<file path="src/rtl/ring_arb_pkg.sv">
// Shared types and helpers for the ring round-robin arbiter:
// FSM encoding, hold-counter sizing and one-hot to binary encoding.
package ring_arb_pkg;

    typedef enum logic [0:0] {
        ST_IDLE  = 1'b0,
        ST_GRANT = 1'b1
    } arb_state_e;

    // Hold counter needs at least one bit even when MAX_HOLD is 1 or 2.
    function automatic int cnt_width(input int max_hold);
        return ($clog2(max_hold) < 1) ? 1 : $clog2(max_hold);
    endfunction

    // Vectors up to 32 bits wide; the caller zero-extends and truncates.
    function automatic logic [31:0] onehot_to_bin(input logic [31:0] oh);
        logic [31:0] idx;
        idx = 32'd0;
        for (int i = 0; i < 32; i++) begin
            idx = idx | (oh[i] ? 32'(i) : 32'd0);
        end
        return idx;
    endfunction

endpackage

</file>
<file path="src/rtl/ring_rr_arbiter_pick.sv">
// Combinational circular priority select: first request at or above the
// one-hot token, wrapping from N-1 back to 0.
module rr_pick
    import ring_arb_pkg::*;
#(
    parameter int N = 4
) (
    input  logic [N-1:0] req,
    input  logic [N-1:0] ptr,
    output logic [N-1:0] win,
    output logic         any
);

    localparam logic [N-1:0]   ONE_N  = {{(N-1){1'b0}}, 1'b1};
    localparam logic [2*N-1:0] ONE_2N = {{(2*N-1){1'b0}}, 1'b1};

    logic [N-1:0]   thermo_s;
    logic [2*N-1:0] dbl_s;
    logic [2*N-1:0] iso_s;

    // Upper copy is unmasked so requests below the token are found after wrap.
    always_comb begin
        thermo_s = ~(ptr - ONE_N);
        dbl_s    = {req, req & thermo_s};
        iso_s    = dbl_s & (~dbl_s + ONE_2N);
        win      = iso_s[N-1:0] | iso_s[2*N-1:N];
        any      = |req;
    end

endmodule

</file>
<file path="src/rtl/ring_rr_arbiter.sv">
// Round-robin arbiter with a one-hot rotating token, registered one-hot
// grant, one bubble between grants and a bounded hold time.
module ring_rr_arbiter
    import ring_arb_pkg::*;
#(
    parameter int N        = 4,
    parameter int MAX_HOLD = 8
) (
    input  logic                 clk,
    input  logic                 rst,
    input  logic [N-1:0]         req,
    output logic [N-1:0]         grant,
    output logic                 grant_valid,
    output logic [$clog2(N)-1:0] grant_id,
    output logic [N-1:0]         ptr
);

    localparam int IDW = $clog2(N);
    localparam int CW  = cnt_width(MAX_HOLD);
    localparam logic [CW-1:0]  HOLD_LAST = CW'(MAX_HOLD - 1);
    localparam logic [CW-1:0]  HOLD_ONE  = CW'(1);
    localparam logic [CW-1:0]  HOLD_ZERO = CW'(0);
    localparam logic [N-1:0]   PTR_RST   = {{(N-1){1'b0}}, 1'b1};
    localparam logic [N-1:0]   VEC_ZERO  = {N{1'b0}};
    localparam logic [IDW-1:0] ID_ZERO   = {IDW{1'b0}};

    arb_state_e     state_r, state_s;
    logic [CW-1:0]  hold_r, hold_s;
    logic [N-1:0]   ptr_r, ptr_s;
    logic [N-1:0]   grant_r, grant_s;
    logic           valid_r, valid_s;
    logic [IDW-1:0] id_r, id_s;
    logic [N-1:0]   win_s;
    logic           any_s;
    logic           release_s;

    rr_pick #(.N(N)) u_pick (
        .req (req),
        .ptr (ptr_r),
        .win (win_s),
        .any (any_s)
    );

    // Next-state, hold counter, token rotation and output register inputs.
    always_comb begin
        state_s   = state_r;
        hold_s    = hold_r;
        ptr_s     = ptr_r;
        grant_s   = grant_r;
        valid_s   = valid_r;
        id_s      = id_r;
        release_s = 1'b0;
        case (state_r)
            ST_IDLE: begin
                if (any_s) begin
                    grant_s = win_s;
                    valid_s = 1'b1;
                    id_s    = IDW'(onehot_to_bin(32'(win_s)));
                    hold_s  = HOLD_ZERO;
                    state_s = ST_GRANT;
                end else begin
                    state_s = ST_IDLE;
                end
            end
            ST_GRANT: begin
                release_s = ~|(req & grant_r) | (hold_r == HOLD_LAST);
                if (release_s) begin
                    grant_s = VEC_ZERO;
                    valid_s = 1'b0;
                    id_s    = ID_ZERO;
                    ptr_s   = {grant_r[N-2:0], grant_r[N-1]};
                    state_s = ST_IDLE;
                end else begin
                    hold_s  = hold_r + HOLD_ONE;
                    state_s = ST_GRANT;
                end
            end
            default: begin
                grant_s = VEC_ZERO;
                valid_s = 1'b0;
                id_s    = ID_ZERO;
                hold_s  = HOLD_ZERO;
                ptr_s   = PTR_RST;
                state_s = ST_IDLE;
            end
        endcase
    end

    // State and output registers with synchronous active-low reset.
    always_ff @(posedge clk) begin
        if (!rst) begin
            state_r <= ST_IDLE;
            hold_r  <= HOLD_ZERO;
            ptr_r   <= PTR_RST;
            grant_r <= VEC_ZERO;
            valid_r <= 1'b0;
            id_r    <= ID_ZERO;
        end else begin
            state_r <= state_s;
            hold_r  <= hold_s;
            ptr_r   <= ptr_s;
            grant_r <= grant_s;
            valid_r <= valid_s;
            id_r    <= id_s;
        end
    end

    assign grant       = grant_r;
    assign grant_valid = valid_r;
    assign grant_id    = id_r;
    assign ptr         = ptr_r;

endmodule

</file>
<file path="config.mk">
export PLATFORM = ihp-sg13g2
export DESIGN_NAME = ring_rr_arbiter
export DESIGN_NICKNAME = d
export VERILOG_FILES = /design/src/rtl/ring_arb_pkg.sv /design/src/rtl/ring_rr_arbiter_pick.sv /design/src/rtl/ring_rr_arbiter.sv
export SDC_FILE = /design/constraint.sdc
export NUM_CORES = 1
export LEC_CHECK = 0
export CORE_MARGIN = 25
export CORE_UTILIZATION = 40
export CTS_BUF_LIST = sg13g2_buf_16
export DETAILED_ROUTE_END_ITERATION = 8
export DONT_BUFFER_PORTS = 1
export GPL_TIMING_DRIVEN = 0
export RECOVER_POWER = 50
export SLEW_MARGIN = 0
export SYNTH_ARGS = -nofsm -noshare
export SYNTH_HDL_FRONTEND = slang
export SYNTH_HIERARCHICAL = 1
export SYNTH_SLANG_ARGS = --single-unit
export TNS_END_PERCENT = 50
</file>
<file path="constraint.sdc">
create_clock -name clk -period 2 [get_ports clk]
set_input_delay 0.1 -clock clk [delete_from_list [all_inputs] [get_ports clk]]
set_output_delay 0.1 -clock clk [all_outputs]
set_load 0.05 [all_outputs]
</file>
=== Yosys cells after proc, flatten, opt, wreduce, memory -nomap -nowiden ===
Index checks and enable logic that the tools add are counted.

* Logic and storage cells: 47
* Input bits: 6
* Register bits: 15

* $add $sub $neg: 3
* Muxes and demuxes: 18
* Bitwise logic cells: 10
* Eq/ne operators: 4
* Reductions and logical operators: 6

{| class="wikitable"
|+ Operator list
! operator !! count
|-
| adder 8 x 1 -> 8 bit (second input constant) || 1
|-
| bitwise AND 4 bit || 2
|-
| bitwise AND 8 bit || 1
|-
| 2-to-1 mux 2 bit || 4
|-
| 2-to-1 mux 4 bit || 2
|-
| NOT 8 bit || 1
|-
| one-hot mux 4 bit (2 select lines) || 1
|-
| OR reduction 4 bit || 2
|-
| 2-to-1 mux 3 bit || 2
|-
| one-hot mux 3 bit (2 select lines) || 1
|-
| AND reduction 2 bit || 3
|-
| 2-to-1 mux 1 bit || 5
|-
| inequality test 2 bit (second input constant) || 2
|-
| NOT 4 bit || 1
|-
| bitwise OR 4 bit || 1
|-
| one-hot mux 1 bit (2 select lines) || 2
|-
| one-hot mux 2 bit (2 select lines) || 1
|-
| subtractor 4 x 1 -> 4 bit (second input constant) || 1
|-
| adder 3 x 1 -> 3 bit (second input constant) || 1
|-
| equality test 3 bit (second input constant) || 1
|-
| inequality test 2 x 1 -> 1 bit (second input constant) || 1
|-
| bitwise OR 1 x 2 -> 2 bit || 1
|-
| bitwise OR 2 bit || 1
|-
| zero test 1 bit || 1
|-
| other kinds (2) || 2
|}

=== Depth between registers and ports, before layout ===
Gate-level depths: netlist of the first run.

* Depth in word-level cells: 12
* Gate-level depth with buffers: 7

=== Modules after synthesis ===
Netlist of the first run, hierarchy kept.

{| class="wikitable"
|+ By module, submodules not included
! module !! sequential area each (µm²) !! cells each !! times used !! area each (µm²)
|-
| ring_rr_arbiter || 734.8 || 77 || 1 || 1299.0
|-
| rr_pick || 0.0 || 41 || 1 || 393.7
|}

=== Worst setup path after synthesis of the first run ===
Ideal clock, no wire load.

* Kind: reg-to-reg
* Start: reg ptr_r[0], in the netlist ptr[0]
* End: reg id_r[0], in the netlist grant_id[0]
* Setup time: 126 ps
* Path slack: 815 ps
* Stages on the path, launching flop included: 8
* Data arrival time: 1059 ps
* Buffers on the path: 1
* Period minus slack after synthesis: 1185 ps
* Cells stage by stage: dfrbpq_1 buf_8 or2_1 a21o_1 nand3_1 a221oi_1 o21ai_1 a21oi_1

* Longest elaborated chain between the ends: 12
* Elaborated cells on any way between the ends: 13

{| class="wikitable"
|+ RTL lines
! what !! RTL line !! source
|-
| start, declared || ring_rr_arbiter.sv:29 || <nowiki>logic [N-1:0] ptr_r, ptr_s;</nowiki>
|-
| start signal, assigned || ring_rr_arbiter.sv:101 || <nowiki>ptr_r <= ptr_s;</nowiki>
|-
| subtractor 4 x 1 -> 4 bit * || ring_rr_arbiter_pick.sv:23 || <nowiki>thermo_s = ~(ptr - ONE_N);</nowiki>
|-
| NOT 4 bit * || ring_rr_arbiter_pick.sv:23 ||
|-
| bitwise AND 4 bit * || ring_rr_arbiter_pick.sv:24 || <nowiki>dbl_s = {req, req & thermo_s};</nowiki>
|-
| NOT 8 bit || ring_rr_arbiter_pick.sv:25 || <nowiki>iso_s = dbl_s & (~dbl_s + ONE_2N);</nowiki>
|-
| adder 8 x 1 -> 8 bit || ring_rr_arbiter_pick.sv:25 ||
|-
| bitwise AND 8 bit * || ring_rr_arbiter_pick.sv:25 ||
|-
| bitwise OR 4 bit * || ring_rr_arbiter_pick.sv:26 || <nowiki>win = iso_s[N-1:0] | iso_s[2*N-1:N];</nowiki>
|-
| net win_s[1] || ring_rr_arbiter.sv:33 || <nowiki>logic [N-1:0] win_s;</nowiki>
|-
| 2-to-1 mux 1 bit * || ring_arb_pkg.sv:20 || <nowiki>idx = idx | (oh[i] ? 32'(i) : 32'd0);</nowiki>
|-
| bitwise OR 1 x 2 -> 2 bit * || ring_arb_pkg.sv:20 ||
|-
| bitwise OR 2 bit * || ring_arb_pkg.sv:20 ||
|-
| 2-to-1 mux 2 bit * || ring_rr_arbiter.sv:55 || <nowiki>if (any_s) begin</nowiki>
|-
| one-hot mux 2 bit (2 select lines) * || ring_rr_arbiter.sv:53 || <nowiki>case (state_r)</nowiki>
|-
| end signal, assigned || ring_rr_arbiter.sv:104 || <nowiki>id_r <= id_s;</nowiki>
|-
| end, declared || ring_rr_arbiter.sv:32 || <nowiki>logic [IDW-1:0] id_r, id_s;</nowiki>
|}

The timed path passes the listed nets; every way through them passes the cells marked *. The select of a mux whose other input is x is not followed.
A chain may end at the register's enable or synchronous reset.

=== Final worst setup path of the first run ===
* Start: reg ptr_r[0], in the netlist ptr[0]
* End: reg id_r[1], in the netlist grant_id[1]

* Elaborated cells on any way between the ends: 13

{| class="wikitable"
|+ RTL lines
! what !! RTL line
|-
| subtractor 4 x 1 -> 4 bit * || ring_rr_arbiter_pick.sv:23
|-
| NOT 4 bit * || ring_rr_arbiter_pick.sv:23
|-
| bitwise AND 4 bit * || ring_rr_arbiter_pick.sv:24
|-
| NOT 8 bit || ring_rr_arbiter_pick.sv:25
|-
| adder 8 x 1 -> 8 bit || ring_rr_arbiter_pick.sv:25
|-
| bitwise AND 8 bit * || ring_rr_arbiter_pick.sv:25
|-
| bitwise OR 4 bit * || ring_rr_arbiter_pick.sv:26
|-
| net win_s[3] || ring_rr_arbiter.sv:33
|-
| 2-to-1 mux 2 bit * || ring_arb_pkg.sv:20
|-
| bitwise OR 2 bit * || ring_arb_pkg.sv:20
|-
| 2-to-1 mux 2 bit * || ring_rr_arbiter.sv:55
|-
| one-hot mux 2 bit (2 select lines) * || ring_rr_arbiter.sv:53
|}

Marked as above.

==> results.cfg, run 1 <==
[power]
vdd_drop_max_uv = 3030
leakagePower_uw = 0.125
power.density_nw_per_um2 = 486

[critical_path]
worstSetupPathType = reg -> reg
cp.required_ns = 1.98
start_kind = flip-flop
crit_slowest_cell = dfrbpq_1
worst_ep_arrival_time_ns = 1.48
crit_chain = buf_8 > buf_1 > nand3b_1 > a21o_1 > nand4_1 > a21oi_1 > nor3_1 > nor4_1
endpoint_kind = flip-flop
crit_path_max_fanout = 8
critPathMaxStageDelay_ns = 0.35

[global_route]
grt_overflow = 0
grt_pass1_wl_um = 5310
grt_max_degree = 10
antenna_found_initial = 0
grt.total_usage_pct = 3.82
grt_pass1_vias = 886

[finish]
final_cell_mix = 17 x o21ai_1, 15 x a21oi_1, 15 x dfrbpq_1, 15 x tiehi, 13 x nand2_1
multi_input_area_um2 = 853
fillers = 226
layout.cells.non_filler = 142
layout.nets = 149
mostFrequentLayoutCell = o21ai_1
drive_above_1_share_pct = 6.34
areaGrowthSynthToFinish_pct = 21.4
diodes = 0
register_area_um2 = 735

[yosys]
synthSimpleGateAreaFrac_pct = 24.4
synth_comb_area_leader = simple AND/OR/NAND/NOR gates
ys_ff_latch = 15
yosysUniqueCellTypes = 26
ys_seq_area_share_pct = 43.4
yosys.area.top_type = dfrbpq_1
synth_compound_area_share_pct = 23.1
synth_area_um2 = 1690
synthMuxAreaShare_pct = 1.07
yosysTopAreaCellShare_pct = 43.4
avgSynthCellArea_um2 = 14.3
yosysWarnings = 4
ys.flop_type = dfrbpq_1
synth_xor_area_share_pct = 1.71
synthCells = 118
synth_area_leaders = dfrbpq_1 43%, o21ai_1 9.1%, a21oi_1 8.0%, nand2_1 5.6%, nand3_1 4.3%

[floorplan]
fp.dieH_um = 115
core_region_area_um2 = 3890
initial_core_util_pct = 43.5
die_area_um2 = 13200
die_w_um = 115
taps = 0
io_pins = 17
row_count = 16

[clock_network]
cts_tree = done
cts_buffers = 5
clk_latency_ns = 0.13
numClockSinks = 15
cts_hold_buf = 0
clockBufferDepth = 2
htree_levels = 2
root_buffer = buf_16
cts_setup_buffers = 0
cts_resized = 0
clk_pin_slew_ns = 0.02

[min_path]
hp-class = in -> reg

[sta]
worst_slew_pin_slew_ns = 0.381
slew_viol_final = 0
relSlewSlack_pct = 84.8
period_share_pct = 75.2
hold_viol_final = 0
finalClockSkew_ns = 0.000780
finalWorstSetupSlack_ns = 0.496
setup_violations = 0
rsz0062_at_grt = false
finalSetupTns_ns = 0
drv_fanout = 0
fin_crit_ns = 1.50
fmax_ghz = 0.665

[run]
drv_cap = 0

[routing]
via_count = 877
drtIter0Drc = 84
final_antenna_net_count = 0
routed_wl_um = 3310
via_per_inst = 6.18
drc = 0
drtPass1Iterations = 4
wire_per_inst_um = 23.3

[place]
pre_cts_ws_ns = 0.503
portBuffers = 0
hpwl_um = 2670
place_congestion = 0.467
dp.cells = 136

[status]
status = complete, no violations
cell type report:
class | instances | share of cell area (%)
plain buffers | 3 | 2.29
clock buffers | 5 | 11.0
clock inverters | 1 | 0.265
inverters | 9 | 2.47
multi-input cells | 90 | 41.5
flip-flops and latches | 15 | 35.7
tie cells | 15 | 5.30
repair buffers | 4 | 1.41
state kept, by name, summed over array words and instances, names as in the netlist:
signal / flops
grant_id: 2
hold_r: 3
grant_valid: 1
grant: 4
ptr: 4
state_r: 1
routing by layer:
layer | part of all wire (%) | vias to the layer above | routed length, µm | GRT usage, %
Metal4 | 2.6 | 0 | 87 | 0
Metal1 | - | 459 | - | -
Metal5 | 0 | - | 0 | 0
Metal2 | 49 | 394 | 1610 | 9.07
Metal3 | 49 | 24 | 1610 | 6.50
kinds of logic after synthesis:
| kind of cell | after synthesis |
|---|---|
| XOR/XNOR | 2 |
| flip-flops | 15 |
| buffers and inverters | 12 |
| AO/OA/AOI/OAI | 40 |
| AND/OR/NAND/NOR | 47 |
| other | 1 |
| multiplexers | 1 |
Yosys cell counts (3+ instances only):
library cell and n:
o21ai_1 17, a21oi_1 15, dfrbpq_1 15, nand2_1 13, inv_1 8, nand3_1 8, nor2_1 5, nor3_1 5
a21o_1 4, nor2b_1 4, and2_1 3
final timing paths:
kind | from | to | slack [ns] | depth (start not counted)
setup / recovery | ptr[0]$_SDFFE_PN1P_ | grant_id[1]$_SDFFE_PN0P_ | 0.50 | 8
hold / removal | rst | ptr[0]$_SDFFE_PN1P_ | 0.05 | 1
setup reg to reg | ptr[0]$_SDFFE_PN1P_ | grant_id[1]$_SDFFE_PN0P_ | 0.50 | 8
hold reg to reg | hold_r[2]$_SDFFE_PN0P_ | hold_r[2]$_SDFFE_PN0P_ | 0.32 | 2
stage by stage:
| stage | util [%] | area, µm² | total power [µW] | hold slack, ns |
|---|---|---|---|---|
| 2_1_floorplan | - | 1790 | 511 | 0.181 |
| 3_3_place_gp | 46.1 | 1790 | 525 | 0.188 |
| 3_5_place_dp | 46.9 | 1820 | 529 | 0.188 |
| 4_1_cts | 52.8 | 2060 | 1010 | 0.0481 |
| 5_1_grt | 52.8 | 2060 | 1030 | 0.0486 |
| 6_report | 52.8 | 2060 | 1000 | 0.0525 |
power breakdown:
group	switching, µW	internal (µW)
logic	43.8	28.8
clock network	108	364
registers	30.2	424
total	182	817
critical path, delay by kind of cell (launching register included):
kind | cells | cell delay [ns]
AO/OA/AOI/OAI | 2 | 0.29
buffers and inverters | 2 | 0.29
flip-flops | 1 | 0.35
AND/OR/NAND/NOR | 4 | 0.43
(Power assumes the default switching activity.)
==> run 2: changes to the inputs <==
- ABC_AREA: unset -> 1
- clock period: 2 -> 1.3 ns (I/O delays scaled with it)
==> run 2 against run 1 <==
  * First-iteration DRC count down 51%
  * Power rose by 60%
  * Hold slack worse by 0.026 ns
  * Register-to-register slack worse by 0.44 ns
  * Final cell count grew 4.9%
  * Area after synthesis fell by 2.7%
  * Die area fell by 1.5%
  * Clock power grew 55%
  * Critical endpoint is now grant_id[0]$_SDFFE_PN0P_
  * Largest cell class unchanged
==> results.cfg, run 2 <==
[clock_network]
clockBufferDepth = 2
cts_buffers = 5
clk_pin_slew_ns = 0.02
numClockSinks = 15
htree_levels = 2
cts_tree = done
cts_hold_buf = 0
root_buffer = buf_16
clk_latency_ns = 0.13

[routing]
drtPass1Iterations = 4
drtIter0Drc = 41
wire_per_inst_um = 21.7
drc = 0
final_antenna_net_count = 0
via_count = 808
routed_wl_um = 3230
via_per_inst = 5.42

[floorplan]
die_area_um2 = 13000
fp.dieH_um = 114
core_region_area_um2 = 3830
io_pins = 17
taps = 0
die_w_um = 114
row_count = 16
initial_core_util_pct = 43.0

[yosys]
yosysMostFrequentCell = nand2_1
synth_area_um2 = 1650
ys_ff_latch = 15
avgSynthCellArea_um2 = 13.6
ys.flop_type = dfrbpq_1
synth_area_leaders = dfrbpq_1 45%, nand2_1 9.7%, nand2_2 7.9%, nor2_1 6.6%, a21oi_1 6.1%
yosysWarnings = 4
ys_seq_area_share_pct = 44.6
yosys.area.top_type = dfrbpq_1
yosysUniqueCellTypes = 19
yosysTopAreaCellShare_pct = 44.6
synthCells = 121
synthTopCellsByCount = 22 x nand2_1, 15 x dfrbpq_1, 15 x nor2_1

[finish]
fillers = 238
mostFrequentLayoutCell = nand2_1
final_cell_mix = 19 x nand2_1, 15 x nand2_2, 15 x tiehi
layout.nets = 156
multi_input_area_um2 = 815
register_area_um2 = 740
drive_above_1_share_pct = 24.2
areaGrowthSynthToFinish_pct = 25.4
diodes = 0

[sta]
rsz0062_at_grt = true
fin_crit_ns = 1.24
period_share_pct = 95.8
finalSetupTns_ns = 0
setup_violations = 0
finalClockSkew_ns = 0.00286
fmax_ghz = 0.803
drv_fanout = 0
finalWorstSetupSlack_ns = 0.0550
slew_viol_final = 0
worst_slew_pin_slew_ns = 0.289
hold_viol_final = 0
relSlewSlack_pct = 88.5

[power]
leakagePower_uw = 0.119
power.density_nw_per_um2 = 776
vdd_drop_max_uv = 4140

[global_route]
antenna_found_initial = 0
grt_pass1_vias = 773
grt_overflow = 0
grt.total_usage_pct = 3.76
grt_pass1_wl_um = 4950
grt_max_degree = 9

[critical_path]
worst_ep_arrival_time_ns = 1.24
crit_chain = nor2_2 > buf_1 > inv_1 > nand2_1 > nand2_2 > nor2_2 > nand2b_1 > nand2_2 > buf_1 > o21ai_1 > a21oi_1
worstSetupPathType = reg -> reg
crit_path_max_fanout = 5
crit_slowest_cell = dfrbpq_2
critPathMaxStageDelay_ns = 0.26
cp.required_ns = 1.30
start_kind = flip-flop
endpoint_kind = flip-flop

[min_path]
hp-class = in -> reg

[status]
status = complete, no violations

[place]
hpwl_um = 2480
pre_cts_ws_ns = -0.0377
place_congestion = 0.491
portBuffers = 0

[run]
drv_cap = 0
run 2: cell count changes after synthesis, sizes merged, moves of 3 or more:
cell,previous run,this run
o21ai,17,3
nor2,5,18
and2,3,0
buf,3,0
inv,9,14
a21o,4,0
nand2,13,34
run 2: area by class of cell:
class                           count  area share [%]
Buffer                              1           0.702
Clock buffer                        5            11.0
Clock inverter                      1           0.263
Inverter                           14            4.65
Multi-Input combinational cell     90            39.4
Sequential cell                    15            35.8
Tie cell                           15            5.27
Timing Repair Buffer                8            2.90
run 2: logic make-up after synthesis:
kind of cell           synth area share, %
AOI/OAI and AO/OA                     9.47
other                                0.441
and+or+nand+nor                       38.8
DFF                                   44.6
buffers and inverters                 6.72
run 2: final timing paths:
kind                               start                       end  cells after the start  slack (ns)
setup / recovery     ptr[0]$_SDFFE_PN1P_  grant_id[0]$_SDFFE_PN0P_                     11        0.06
hold / removal                       rst    hold_r[2]$_SDFFE_PN0P_                      2        0.03
setup reg to reg     ptr[0]$_SDFFE_PN1P_  grant_id[0]$_SDFFE_PN0P_                     11        0.06
hold reg to reg   hold_r[2]$_SDFFE_PN0P_    hold_r[2]$_SDFFE_PN0P_                      2        0.32
run 2: worst max-delay path, delay by kind of cell (launching register included):
kind,cells,cell delay [ns]
buf+inv,3,0.21
simple gates,6,0.50
flops,1,0.26
compound gates,2,0.15
run 2: through the flow:
step / cell area (µm²) / std cells / power (µW) / utilization [%] / hold WS (ns)
after floorplan: 1750 / 135 / 824 / - / 0.152
after global placement: 1750 / 135 / 853 / 45.6 / 0.159
after detailed placement: 1770 / 138 / 860 / 46.2 / 0.161
after CTS: 2010 / 144 / 1600 / 52.4 / 0.0266
after global routing: 2070 / 149 / 1650 / 53.9 / 0.0291
final: 2070 / 149 / 1600 / 53.9 / 0.0264
run 2: what timing repair did:
action / 4_1_cts / 5_1_grt
gates cloned: 0 / 0
endpoints found under the hold margin: 0 / 0
pin swaps: 0 / 8
setup buffers: 0 / 5
gates resized for setup: 2 / 7
setup endpoints to repair: 1 / 4
run 2: per-layer routing:
metal	part of all wire [%]	wire [µm]	GRT usage (%)
Metal3	39	1250	5.20
Metal4	2.5	81	0
Metal5	0	0	0
Metal2	59	1900	10.5
run 2: power breakdown:
group,switching (µW),internal [µW],total [µW]
combinational,91.4,52.3,144
clock,170,560,731
sequential,62.8,665,728
total,325,1280,1600
==> run 3: changes to the inputs <==
- CTS_BUF_LIST: sg13g2_buf_16 -> unset
==> run 3 against run 2 <==
  * Wire length is 3.9% lower
  * Final cell count stayed put
  * Non-clock buffer count stayed put
  * Count of clock-buffer cells in the layout stayed put
  * Critical endpoint unchanged
  * Fmax is 1.5% higher
  * Sequential cell count stayed put
  * Clock skew hardly changed
==> results.cfg, run 3 (synthesized netlist as in run 2, its figures left out) <==
[finish]
diodes = 0
final_cell_mix = 19 x nand2_1, 15 x nand2_2, 15 x tiehi
mostFrequentLayoutCell = nand2_1
drive_above_1_share_pct = 23.5
areaGrowthSynthToFinish_pct = 14.9
layout.nets = 156
layout.cells.non_filler = 149

[routing]
drtPass1Iterations = 4
drtIter0Drc = 57
routed_wl_um = 3110
wire_per_inst_um = 20.9
via_per_inst = 5.40
final_antenna_net_count = 0
drc = 0
via_count = 805

[floorplan]
io_pins = 17
initial_core_util_pct = 43.0
taps = 0
die_w_um = 114
die_area_um2 = 13000
fp.dieH_um = 114
core_region_area_um2 = 3830
row_count = 16

[power]
total_power_uw = 1050
vdd_drop_max_uv = 8050
leakagePower_uw = 0.124
power.density_nw_per_um2 = 554

[global_route]
grt_pass1_wl_um = 4860
grt_max_degree = 9
grt.busiest_layer = Metal2
grt.total_usage_pct = 3.61
grt_pass1_vias = 774
gr-usage-metal2_pct = 9.60
grt_overflow = 0
metal4_usage_pct = 0
antenna_found_initial = 0
grt_util_metal3_pct = 5.34

[clock_network]
numClockSinks = 15
cts_buffers = 5
clk_latency_ns = 0.18
clk_pin_slew_ns = 0.05
cts_tree = done
clockBufferDepth = 2
root_buffer = buf_2
htree_levels = 2

[critical_path]
reg2reg_slack_ns = 0.07
crit_family = simple AND/OR/NAND/NOR gates
cp.required_ns = 1.36
timing.critical_path.buf_inv = 1
crit_path_max_fanout = 5
endpoint_kind = flip-flop
timing.rr.end = grant_id[0]$_SDFFE_PN0P_
r2r_cells = 9
worstSetupPathType = reg -> reg
worst_ep_arrival_time_ns = 1.29
critPathMaxStageDelay_ns = 0.27
startpoint = ptr[0]$_SDFFE_PN1P_
start_kind = flip-flop
crit_chain = nor2_2 > nand2_2 > nand2_2 > nand3_1 > buf_1 > nand3_1 > a21oi_2 > o21ai_1 > a21oi_1
worstReg2RegStart = ptr[0]$_SDFFE_PN1P_
crit_slowest_cell = dfrbpq_2

[sta]
rsz0062_at_grt = true
finalWorstSetupSlack_ns = 0.0734
hold_viol_final = 0
slew_viol_final = 0
finalClockSkew_ns = 0.00283
period_share_pct = 94.4
setup_violations = 0
drv_fanout = 0
relSlewSlack_pct = 88.7
fmax_ghz = 0.815
fin_crit_ns = 1.23
finalSetupTns_ns = 0
worst_slew_pin_slew_ns = 0.283

[min_path]
min_to = grant[0]$_SDFFE_PN0P_
hold-path-cell-count = 4
hp-class = in -> reg
hp-start = req[0]

[status]
status = complete, no violations

[place]
pre_cts_ws_ns = -0.0377
portBuffers = 0
hpwl_um = 2480
dp.cells = 138
place_congestion = 0.491

[run]
drv_cap = 0
==> run 3: layout make-up <==
cell class	instances	area [µm²]
Fill cell	254	1940
Buffer	1	14.5
Multi-Input combinational cell	90	815
Clock inverter	1	5.44
Timing Repair Buffer	8	67.1
Tie cell	15	109
Clock buffer	5	45.4
Inverter	14	96.2
Sequential cell	15	740
==> run 3: worst min-delay path, delay by kind of cell <==
family | cells | cell delay (ns)
AOI/OAI and AO/OA | 1 | 0.05
and+or+nand+nor | 3 | 0.12
==> run 3: worst max-delay path by stage <==
| stage | cells past startpoint | endpoint | slack (ns) |
|---|---|---|---|
| after floorplan | 10 | grant_id[1]$_SDFFE_PN0P_ | 0.15 |
| after global placement | 10 | grant_id[1]$_SDFFE_PN0P_ | -0.006 |
| after detailed placement | 10 | grant_id[1]$_SDFFE_PN0P_ | -0.04 |
| after CTS | 10 | grant_id[1]$_SDFFE_PN0P_ | 0.03 |
| after global routing | 9 | grant_id[0]$_SDFFE_PN0P_ | -0.09 |
| final | 9 | grant_id[0]$_SDFFE_PN0P_ | 0.07 |
==> run 3: repair_timing <==
item,CTS,global route
setup endpoints to repair,1,3
endpoints found under the hold margin,4,0
resized for setup,3,5
pin swaps,0,6
hold buffers,1,0
setup buffers,0,4
==> run 3: through the flow <==
stage / hold WS [ns] / util, % / area [µm²]
2_1_floorplan: 0.152 / - / 1750
3_3_place_gp: 0.159 / 45.6 / 1750
3_5_place_dp: 0.161 / 46.2 / 1770
4_1_cts: 0.0807 / 48.1 / 1840
5_1_grt: 0.0958 / 49.4 / 1890
6_report: 0.0915 / 49.4 / 1890
==> run 3: metal layers <==
metal,vias to the layer above,wire [µm]
Metal4,0,40
Metal3,10,1280
Metal2,355,1790
Metal1,440,-
Metal5,-,0
==> run 3: power by group <==
group | internal, µW | switching (µW) | total, µW
logic | 52.6 | 91.3 | 144
registers | 661 | 62.5 | 724
clock network | 78.1 | 102 | 180
total | 792 | 256 | 1050
